**src/rtl/serial_adder_if.sv**
```systemverilog
// Start/Busy/Done handshake and operand/result bus
// for the bit-serial adder.
interface serial_adder_if #(
   parameter int WIDTH = 8
);
   logic             Start;
   logic [WIDTH-1:0] A_In;
   logic [WIDTH-1:0] B_In;
   logic             Busy;
   logic             Done;
   logic [WIDTH-1:0] Sum_Out;
   logic             Carry_Out;

   modport master (
      output Start, A_In, B_In,
      input  Busy, Done, Sum_Out, Carry_Out
   );

   modport slave (
      input  Start, A_In, B_In,
      output Busy, Done, Sum_Out, Carry_Out
   );
endinterface

```
**src/rtl/serial_adder.sv**
```systemverilog
// Bit-serial WIDTH-bit adder, LSB first, one bit per clock,
// full adder built from two half_adder cells.
module half_adder (
   input  logic a,
   input  logic b,
   output logic s,
   output logic c
);
   assign s = a ^ b;
   assign c = a & b;
endmodule

module serial_adder #(
   parameter int WIDTH = 8
) (
   input  logic           Clk,
   input  logic           Rst,
   serial_adder_if.slave  bus
);
   localparam int CW = $clog2(WIDTH);

   typedef enum logic [1:0] {
      IDLE,
      SHIFT,
      DONE
   } state_t;

   state_t           state;
   state_t           state_nx;
   logic [WIDTH-1:0] a_sr;
   logic [WIDTH-1:0] b_sr;
   logic [WIDTH-1:0] psum;
   logic [WIDTH-1:0] sum_q;
   logic [CW-1:0]    cnt;
   logic             carry;
   logic             carry_q;
   logic             s1;
   logic             c1;
   logic             s2;
   logic             c2;
   logic             c_nx;
   logic             last;

   half_adder ha0 (.a(a_sr[0]), .b(b_sr[0]), .s(s1), .c(c1));
   half_adder ha1 (.a(s1), .b(carry), .s(s2), .c(c2));

   assign c_nx = c1 | c2;
   assign last = (cnt == CW'(WIDTH - 1));

   always_ff @(posedge Clk) begin
      if (Rst) state <= IDLE;
      else     state <= state_nx;
   end

   always_comb begin
      state_nx = state;
      unique case (state)
         IDLE:    if (bus.Start) state_nx = SHIFT;
         SHIFT:   if (last) state_nx = DONE;
         DONE:    state_nx = IDLE;
         default: state_nx = IDLE;
      endcase
   end

   always_ff @(posedge Clk) begin
      if (Rst) begin
         a_sr    <= '0;
         b_sr    <= '0;
         psum    <= '0;
         carry   <= 1'b0;
         cnt     <= '0;
         sum_q   <= '0;
         carry_q <= 1'b0;
      end else if (state == IDLE) begin
         if (bus.Start) begin
            a_sr  <= bus.A_In;
            b_sr  <= bus.B_In;
            carry <= 1'b0;
            cnt   <= '0;
         end
      end else if (state == SHIFT) begin
         a_sr  <= {1'b0, a_sr[WIDTH-1:1]};
         b_sr  <= {1'b0, b_sr[WIDTH-1:1]};
         psum  <= {s2, psum[WIDTH-1:1]};
         carry <= c_nx;
         cnt   <= cnt + 1'b1;
         // final bit goes straight into the result register
         if (last) begin
            sum_q   <= {s2, psum[WIDTH-1:1]};
            carry_q <= c_nx;
         end
      end
   end

   assign bus.Busy      = (state != IDLE);
   assign bus.Done      = (state == DONE);
   assign bus.Sum_Out   = sum_q;
   assign bus.Carry_Out = carry_q;
endmodule

```
**src/flat_wrapper.sv**
```systemverilog
// flat-port wrapper written by rule: the top's interface ports become plain ports
module serial_adder_flat 
#(
   parameter int WIDTH = 8
)
  (Clk, Rst, bus_Start, bus_A_In, bus_B_In, bus_Busy, bus_Done, bus_Sum_Out, bus_Carry_Out);
  serial_adder_if #(.WIDTH(WIDTH)) bus_i ();
  input  logic Clk;
  input  logic Rst;
  input wire logic [$bits(bus_i.Start)-1:0] bus_Start;
  input wire logic [$bits(bus_i.A_In)-1:0] bus_A_In;
  input wire logic [$bits(bus_i.B_In)-1:0] bus_B_In;
  output wire logic [$bits(bus_i.Busy)-1:0] bus_Busy;
  output wire logic [$bits(bus_i.Done)-1:0] bus_Done;
  output wire logic [$bits(bus_i.Sum_Out)-1:0] bus_Sum_Out;
  output wire logic [$bits(bus_i.Carry_Out)-1:0] bus_Carry_Out;
  assign bus_i.Start = bus_Start;
  assign bus_i.A_In = bus_A_In;
  assign bus_i.B_In = bus_B_In;
  assign bus_Busy = bus_i.Busy;
  assign bus_Done = bus_i.Done;
  assign bus_Sum_Out = bus_i.Sum_Out;
  assign bus_Carry_Out = bus_i.Carry_Out;
  serial_adder #(.WIDTH(WIDTH)) u_core (.Clk(Clk), .Rst(Rst), .bus(bus_i));
endmodule
```
**config.mk**
```make
export PLATFORM = asap7
export DESIGN_NAME = serial_adder_flat
export DESIGN_NICKNAME = d
export VERILOG_FILES = /design/src/rtl/serial_adder_if.sv /design/src/rtl/serial_adder.sv /design/src/flat_wrapper.sv
export SDC_FILE = /design/constraint.sdc
export NUM_CORES = 1
export LEC_CHECK = 0
export ABC_AREA = 1
export BUFFER_PORTS_ARGS = -buffer_cell BUFx4_ASAP7_75t_R
export CAP_MARGIN = 20
export CELL_PAD_IN_SITES_DETAIL_PLACEMENT = 0
export CELL_PAD_IN_SITES_GLOBAL_PLACEMENT = 2
export CORE_MARGIN = 1
export CORE_UTILIZATION = 38
export CORNER = WC
export DETAILED_ROUTE_END_ITERATION = 16
export GPL_TIMING_DRIVEN = 0
export PLACE_DENSITY = 0.8
export SETUP_SLACK_MARGIN = 5.0
export SLEW_MARGIN = 5
export SYNTH_ARGS = -nofsm -noshare
export SYNTH_HDL_FRONTEND = slang
export SYNTH_SLANG_ARGS = --single-unit
```
**constraint.sdc**
```tcl
# times in ps, capacitances in fF
create_clock -name Clk -period 375 [get_ports Clk]
set_input_delay 18.75 -clock Clk [delete_from_list [all_inputs] [get_ports Clk]]
set_output_delay 18.75 -clock Clk [all_outputs]
set_load 2 [all_outputs]
```
==> results of run 1 <==
worst paths after layout:
path / from / endpoint / cells after the start
worst max-delay path: u_core.state[1]$_SDFFE_PP0P_ / bus_Busy / 4
worst min-delay path: bus_Start / u_core.b_sr[7]$_SDFFE_PP0P_ / 4
worst max register to register: u_core.state[0]$_SDFFE_PP0P_ / u_core.state[1]$_SDFFE_PP0P_ / 5
worst min register to register: u_core.psum[5]$_SDFFE_PP0P_ / u_core.psum[4]$_SDFFE_PP0P_ / 1
layout make-up:
class                           instances  area, µm²
Buffer                                 12       2.10
Clock buffer                            5      0.365
Clock inverter                          3      0.248
Fill cell                             447       39.6
Inverter                               47       2.13
Multi-Input combinational cell        142       15.2
Sequential cell                        38       11.1
Tap cell                               64       1.87
Timing Repair Buffer                   49       4.43
cells by family after synthesis:
| kind of cell | count (synthesis) |
|---|---|
| AOI/OAI and AO/OA | 86 |
| adders and majority gates | 1 |
| buffers and inverters | 61 |
| DFF | 38 |
| and+or+nand+nor | 55 |
flip-flops by register name (all words and copies together) (netlist names):
name and flops:
u_core.a_sr 8, u_core.b_sr 8, u_core.bus.Carry_Out 1, u_core.bus.Sum_Out 8, u_core.carry 1, u_core.cnt 3, u_core.psum 7, u_core.state 2
stage by stage:
step	cell area [µm²]	std cells	setup slack (ps)	utilization, %
after global routing	37.4	360	13.0	48.6
after global placement	35.4	334	43.5	46.0
after floorplan	30.6	241	70.9	-
final	37.4	360	27.2	48.6
after detailed placement	35.4	334	44.2	46.0
after CTS	37.5	362	6.82	48.8
routing by layer:
metal,vias to the layer above,wire length (µm),global-route usage [%]
M1,867,-,-
M2,1041,240,13.5
M3,62,236,10.7
M4,20,27,1.95
M5,0,22,2.13
M6,0,0,0
M7,-,0,0
repair_timing:
| action | CTS | global route |
|---|---|---|
| pin swaps | 1 | 0 |
| gates cloned | 0 | 0 |
| setup endpoints to repair | 2 | 1 |
| hold buffers | 18 | 0 |
| hold endpoints to repair | 19 | 0 |
| resized for setup | 1 | 1 |
| setup buffers | 2 | 0 |
cell usage after synthesis:
master    number  share of area, %
DFFHQNx1      38                36
NAND3x1        9               4.7
NOR2x1        16               4.6
AO21x2         1              0.33
OR3x1          3              0.86
NAND2x2        2              0.95
NAND2x1       23               6.6
BUFx3          1              0.29
OAI21x1       23               8.8
INVx1         44               6.3
AND3x1         1              0.29
FAx1           1              0.67
BUFx2          4              0.95
BUFx6f         3               1.4
BUFx4f         1              0.38
INVx3          1              0.24
OA21x2         2              0.67
NOR3x1         1              0.52
INVx2          2              0.38
AO21x1        23               6.6
BUFx12f        5               4.3
AOI21x1       37                14
report_power, final:
part / switching (mW) / internal [mW]
logic: 0.0272 / 0.0232
clock network: 0.0345 / 0.0141
registers: 0.00436 / 0.102
total: 0.0661 / 0.139
critical path, stage by stage (launching register included):
cell	delay (ps)
DFFHQNx1	101
BUFx12f	44
NAND2x2	24
BUFx6f	36
BUFx4	41
==> flow_summary.yaml, run 1 <==
placement:
  gp_congestion: 0.514
  port_buffers: 29
  dp.final_hpwl_um: 371
setup_path:
  crit_type: "flip-flop to output port"
  path_max_fanout: 19
  cp-end-kind: "output port"
  arrival_ps: 329
  start_kind: "flip-flop"
  rrSetupSlack_ps: 36
  crit_required_ps: 356
die:
  ioPinCount: 30
  dieArea_um2: 120
  initial_core_util_pct: 39.8
  rows: 32
  chipWidth_um: 11.0
  die_y_um: 11.0
  coreArea_um2: 77.0
logic_synthesis:
  synthSimpleGateAreaFrac_pct: 18.5
  synth_fp_nets: 261
  avgSynthCellArea_um2: 0.127
  synthXorXnorAreaFrac_pct: 0
  yosys_warnings: 1
  syn_area_um2: 30.6
  synthDistinctLibCells: 22
  ys_seq_elements: 38
  synthAdderAreaFrac_pct: 0.667
  netlist_instances: 241
  synth_comb_area_leader: "compound AO/OA/AOI/OAI gates"
  synth-seq-area-share_pct: 36.2
  synth_compound_area_share_pct: 30.4
power_and_ir_drop:
  max-vdd-ir-drop_mv: 1.65
  power.leakage_nw: 442
  fin_total_pwr_mw: 0.205
  p_per_area_nw_per_um2: 5490
clock_network:
  cts.path.max_buffers: 2
  cts.sinks: 38
  cts_tree: "built"
  h-tree-depth: 2
  clk_latency_ps: 83
  numCtsBuffers: 5
  cts_root_buf: "BUFx2"
  cts.reportedPaths.clkPinSlew_ps: 65
layout:
  layout_commonest_cell: "INVx1"
  layout_common_cells: "44 x INVx1, 38 x DFFHQNx1, 37 x AOI21x1"
  area_growth_syn_to_layout_pct: 22.1
  drive_above_1_share_pct: 26.0
  antennaDiodeCount: 0
  finalNetCount: 315
hold_path:
  hold_class: "input pin to flip-flop"
route:
  dr.pass1.iters: 2
  ant_nets: 0
  wl_um: 527
  dr.first_iter.drc_count: 24
  via_count: 1990
  remaining_drc_errors: 0
  viasPerCell: 5.53
  routedWlPerCell_um: 1.46
grt:
  grt_overflow: 0
  grt_pass1_wl_um: 902
  grt_util_all_layers_pct: 5.76
  grt_pass1_vias: 1964
  grt_start_max_net_pins: 14
timing:
  hold_viol: 0
  setup_viol: 0
  final.setup.tns_ps: 0
  max_freq_mhz: 2880
  maxSlewViolCount: 0
  hold_ws_ps: 8.86
  worstMarginPinSlew_ps: 206
  period_minus_slack_ps: 348
  fin_skew_ps: 9.30
  grt_setup_unrepaired: "false"
  min_period_over_period_pct: 92.7
  slew_headroom_pct: 35.5
flow_run:
  cap_violations: 0
run_status:
  run_status: "finished, final reports clean"
(Power assumes the default switching activity.)
==> run 2, diff against run 1 <==
--- a/config.mk
+++ b/config.mk
@@ -15,6 +15,7 @@
 export CORNER = WC
 export DETAILED_ROUTE_END_ITERATION = 16
 export GPL_TIMING_DRIVEN = 0
+export MAX_ROUTING_LAYER = M5
 export PLACE_DENSITY = 0.8
 export SETUP_SLACK_MARGIN = 5.0
 export SLEW_MARGIN = 5
==> flow_summary.yaml, run 2 (synthesized netlist as in run 1, its figures left out) <==
die:
  initial_core_util_pct: 39.8
  dieArea_um2: 120
  chipWidth_um: 11.0
  die_y_um: 11.0
  coreArea_um2: 77.0
  rows: 32
  ioPinCount: 30
grt:
  grt_overflow: 0
  grt_pass1_vias: 1961
  grt_pass1_wl_um: 903
  grt_util_all_layers_pct: 7.50
  grt_start_max_net_pins: 14
flow_run:
  cap_violations: 0
layout:
  area_growth_syn_to_layout_pct: 22.1
  finalNetCount: 315
  layout_common_cells: "44 x INVx1, 38 x DFFHQNx1, 37 x AOI21x1"
  layout_commonest_cell: "INVx1"
  final_area_um2: 37.4
  drive_above_1_share_pct: 26.0
  antennaDiodeCount: 0
  num-fill-cells: 447
power_and_ir_drop:
  fin_total_pwr_mw: 0.205
  power.leakage_nw: 442
  max-vdd-ir-drop_mv: 1.65
  p_per_area_nw_per_um2: 5490
timing:
  max_freq_mhz: 2870
  hold_viol: 0
  slew_headroom_pct: 36.2
  fin_skew_ps: 8.78
  min_period_over_period_pct: 92.8
  final.setup.tns_ps: 0
  grt_setup_unrepaired: "false"
  setup_viol: 0
  maxSlewViolCount: 0
  period_minus_slack_ps: 348
  worstMarginPinSlew_ps: 204
route:
  dr.pass1.iters: 3
  via_count: 1969
  dr.first_iter.drc_count: 25
  routedWlPerCell_um: 1.46
  wl_um: 525
  ant_nets: 0
  viasPerCell: 5.47
  remaining_drc_errors: 0
setup_path:
  crit_type: "flip-flop to output port"
  path_max_fanout: 19
  crit_required_ps: 356
  max_stage_delay_ps: 101
  start_kind: "flip-flop"
  critPathTopFamily: "buffers and inverters"
  path_buf_inv: 3
  critPathSlowestCell: "DFFHQNx1"
  arrival_ps: 329
  timing.rr.start: "u_core.state[0]$_SDFFE_PP0P_"
  rrSetupSlack_ps: 35
  cp-end-kind: "output port"
  reg2regPathDepth: 5
  critical_path.cell_chain: "BUFx12f -> NAND2x2 -> BUFx6f -> BUFx4"
  r2r-end: "u_core.state[1]$_SDFFE_PP0P_"
clock_network:
  clk_latency_ps: 82
  cts.path.max_buffers: 2
  numCtsBuffers: 5
  cts_tree: "built"
  cts_root_buf: "BUFx2"
  h-tree-depth: 2
  cts.reportedPaths.clkPinSlew_ps: 63
  cts.sinks: 38
placement:
  dp.final_hpwl_um: 371
  port_buffers: 29
  gp_congestion: 0.512
  postPlaceCellArea_um2: 35.4
hold_path:
  hp-start: "bus_Start"
  min_delay_path_depth: 4
  hold_class: "input pin to flip-flop"
  holdPathEnd: "u_core.b_sr[7]$_SDFFE_PP0P_"
run_status:
  run_status: "finished, final reports clean"
run 2: layer usage:
layer	routed length [µm]	track usage (%)	vias up
M7	0	-	-
M6	0	-	0
M5	21	2.09	0
M4	23	1.72	20
M3	235	10.7	66
M2	245	13.7	1016
M1	-	-	867
run 2: how the worst max path moves through the flow:
stage,slack (ps),to,cells past startpoint,start
after floorplan,71,u_core.state[1]$_SDFFE_PP0P_,5,u_core.state[0]$_SDFFE_PP0P_
after global placement,43,u_core.state[1]$_SDFFE_PP0P_,5,u_core.state[0]$_SDFFE_PP0P_
after detailed placement,44,u_core.state[1]$_SDFFE_PP0P_,5,u_core.state[0]$_SDFFE_PP0P_
after CTS,7,bus_Done,4,u_core.state[0]$_SDFFE_PP0P_
after global routing,13,bus_Busy,4,u_core.state[1]$_SDFFE_PP0P_
final,27,bus_Busy,4,u_core.state[1]$_SDFFE_PP0P_
run 2: what timing repair did:
item / CTS / global route
hold buffers: 18 / 0
setup buffers: 2 / 0
endpoints found under the setup margin: 2 / 1
pin swaps: 1 / 0
gates resized for setup: 1 / 1
hold endpoints to repair: 19 / 0
run 2: metrics by stage:
step	setup slack (ps)	hold slack (ps)	util, %	cells
after floorplan	70.9	32.0	-	241
after global placement	43.4	72.0	46.0	334
after detailed placement	44.1	72.0	46.0	334
after CTS	6.75	6.16	48.8	362
after global routing	13.0	6.13	48.6	360
final	27.2	9.21	48.6	360
run 2: where the power goes:
| group | switching (mW) | leakage (nW) | internal (mW) |
|---|---|---|---|
| clock | 0.0345 | 8.60 | 0.0141 |
| combinational | 0.0272 | 330 | 0.0232 |
| sequential | 0.00435 | 103 | 0.102 |
run 2: layout make-up:
type | instances | area [µm²] | share of cell area, %
well taps | 64 | 1.87 | 4.99
repair buffers | 49 | 4.43 | 11.9
multi-input cells | 142 | 15.2 | 40.6
plain buffers | 12 | 2.10 | 5.61
inverters | 47 | 2.13 | 5.69
clock buffers | 5 | 0.365 | 0.975
clock inverters | 3 | 0.248 | 0.663
flip-flops and latches | 38 | 11.1 | 29.6
run 2: tightest hold or removal path: stages:
cell and delay (ps):
BUFx4 35, INVx1 24, OR3x1 32, AOI21x1 13
==> run 3, diff against run 2 <==
--- a/config.mk
+++ b/config.mk
@@ -14,7 +14,6 @@
 export CORE_UTILIZATION = 38
 export CORNER = WC
 export DETAILED_ROUTE_END_ITERATION = 16
-export GPL_TIMING_DRIVEN = 0
 export MAX_ROUTING_LAYER = M5
 export PLACE_DENSITY = 0.8
 export SETUP_SLACK_MARGIN = 5.0
==> constraint.sdc (replaced) <==
# times in ps, capacitances in fF
create_clock -name Clk -period 375 [get_ports Clk]
set_input_delay 37.5 -clock Clk [delete_from_list [all_inputs] [get_ports Clk]]
set_output_delay 37.5 -clock Clk [all_outputs]
set_load 2 [all_outputs]
==> flow_summary.yaml, run 3 (synthesized netlist as in run 1, its figures left out) <==
power_and_ir_drop:
  power.leakage_nw: 412
  pwr-share-clk_pct: 33.7
  power.net_switching_mw: 0.0618
  seq_power_share_pct: 47.0
  power.internal_mw: 0.163
  netSwitchingFraction_pct: 27.4
  fin_total_pwr_mw: 0.225
  comb_power_share_pct: 19.2
  max-vdd-ir-drop_mv: 1.75
  p_per_area_nw_per_um2: 6320
timing:
  maxSlewViolCount: 0
  period_minus_slack_ps: 347
  fin_skew_ps: 7.06
  hold_ws_ps: 8.86
  max_freq_mhz: 2880
  grt_setup_unrepaired: "false"
  final.setup.tns_ps: 0
  min_period_over_period_pct: 92.6
  worstMarginPinSlew_ps: 176
  setup_viol: 0
  hold_viol: 0
  slew_headroom_pct: 45.0
grt:
  grt_pass1_wl_um: 848
  grt_util_all_layers_pct: 6.94
  grt_overflow: 0
  m4_usage_pct: 1.62
  grt_use_m3_pct: 9.49
  grt_use_m2_pct: 13.1
  grt-busiest-layer: "M2"
  grt_pass1_vias: 1894
  grt_start_max_net_pins: 21
route:
  dr.first_iter.drc_count: 35
  remaining_drc_errors: 0
  via_count: 1903
  wl_um: 489
  ant_nets: 0
  viasPerCell: 5.56
  dr.pass1.iters: 3
  routedWlPerCell_um: 1.43
clock_network:
  cts_root_buf: "BUFx2"
  cts_tree: "built"
  numCtsBuffers: 5
  cts.path.max_buffers: 2
  h-tree-depth: 2
  cts.sinks: 38
  clk_latency_ps: 79
  cts.reportedPaths.clkPinSlew_ps: 56
layout:
  final_core_util_pct: 46.4
  layout_commonest_cell: "INVx1"
  drive_above_1_share_pct: 21.6
  layout_common_cells: "44 x INVx1, 37 x AOI21x1, 37 x DFFHQNx1"
  antennaDiodeCount: 0
  finalNetCount: 297
  num-fill-cells: 451
  area_growth_syn_to_layout_pct: 16.6
setup_path:
  arrival_ps: 310
  path_buf_inv: 2
  cp-end-kind: "output port"
  timing.rr.start: "u_core.state[0]$_SDFFE_PP0P_"
  r2r-end: "u_core.b_sr[2]$_SDFFE_PP0P_"
  critical_path.cell_chain: "INVx2 -> NOR2x1 -> BUFx4"
  crit_required_ps: 338
  critPathSlowestCell: "DFFHQNx1"
  crit_type: "flip-flop to output port"
  path_max_fanout: 8
  max_stage_delay_ps: 113
  critPathTopFamily: "flip-flops"
  rrSetupSlack_ps: 39
  reg2regPathDepth: 4
  start_kind: "flip-flop"
die:
  initial_core_util_pct: 39.8
  dieArea_um2: 120
  die_y_um: 11.0
  ioPinCount: 30
  coreArea_um2: 77.0
  rows: 32
  chipWidth_um: 11.0
hold_path:
  min_delay_path_depth: 3
  hold_class: "input pin to flip-flop"
  hp-start: "Rst"
  holdPathEnd: "u_core.state[0]$_SDFFE_PP0P_"
placement:
  gp_congestion: 0.529
  dp.final_hpwl_um: 351
  port_buffers: 29
flow_run:
  cap_violations: 0
run_status:
  run_status: "finished, final reports clean"
==> run 3: cell types whose count changed in the layout (fill, tap and decap cells not counted), sizes merged <==
cell | before | now
BUF | 66 | 51
INV | 50 | 47
==> run 3: worst max path at each step <==
stage / from / endpoint / slack, ps / depth (start not counted)
global placement: u_core.state[1]$_SDFFE_PP0P_ / bus_Busy / 50 / 2
finish: u_core.state[0]$_SDFFE_PP0P_ / bus_Done / 28 / 3
floorplan: u_core.state[0]$_SDFFE_PP0P_ / u_core.state[1]$_SDFFE_PP0P_ / 71 / 5
CTS: u_core.state[0]$_SDFFE_PP0P_ / bus_Done / 26 / 3
global route: u_core.state[0]$_SDFFE_PP0P_ / bus_Done / 12 / 3
detailed placement: u_core.state[1]$_SDFFE_PP0P_ / bus_Busy / 44 / 2
==> run 3: power by group through the flow <==
stage	clock (mW)	combinational [mW]	sequential (mW)
finish	0.0760	0.0433	0.106
global route	0.0803	0.0462	0.107
CTS	0.0779	0.0439	0.106
detailed placement	0	0.0435	0.110
global placement	0	0.0434	0.110
floorplan	0	0.0398	0.110
==> run 3: layout make-up <==
| type | instances | area (µm²) | area share [%] |
|---|---|---|---|
| Multi-Input combinational cell | 142 | 15.2 | 42.5 |
| Sequential cell | 38 | 11.1 | 31.1 |
| Timing Repair Buffer | 43 | 4.32 | 12.1 |
| Inverter | 47 | 2.11 | 5.92 |
| Tap cell | 64 | 1.87 | 5.23 |
| Clock buffer | 8 | 1.12 | 3.15 |
==> run 3: what timing repair did <==
item	in CTS	in global routing
setup buffers	3	0
hold buffers	1	0
endpoints found under the hold margin	5	0
gates resized for setup	1	0
setup endpoints to repair	2	0
==> run 3: per-layer routing <==
layer / vias to the layer above / wire, µm
M1: 831 / -
M2: 989 / 232
M3: 62 / 208
M4: 21 / 28
M5: 0 / 19
M6: 0 / 0
M7: - / 0
==> run 3: worst min-delay path: stages <==
cell	delay (ps)
BUFx2	19
BUFx4	43
AOI21x1	16
==> run 3: per-stage QoR <==
| step | instances | setup WS, ps | instance area [µm²] |
|---|---|---|---|
| after floorplan | 241 | 70.9 | 30.6 |
| after global placement | 330 | 49.6 | 34.2 |
| after detailed placement | 330 | 44.1 | 34.2 |
| after CTS | 342 | 26.3 | 35.7 |
| after global routing | 342 | 12.2 | 35.7 |
| final | 342 | 27.6 | 35.7 |
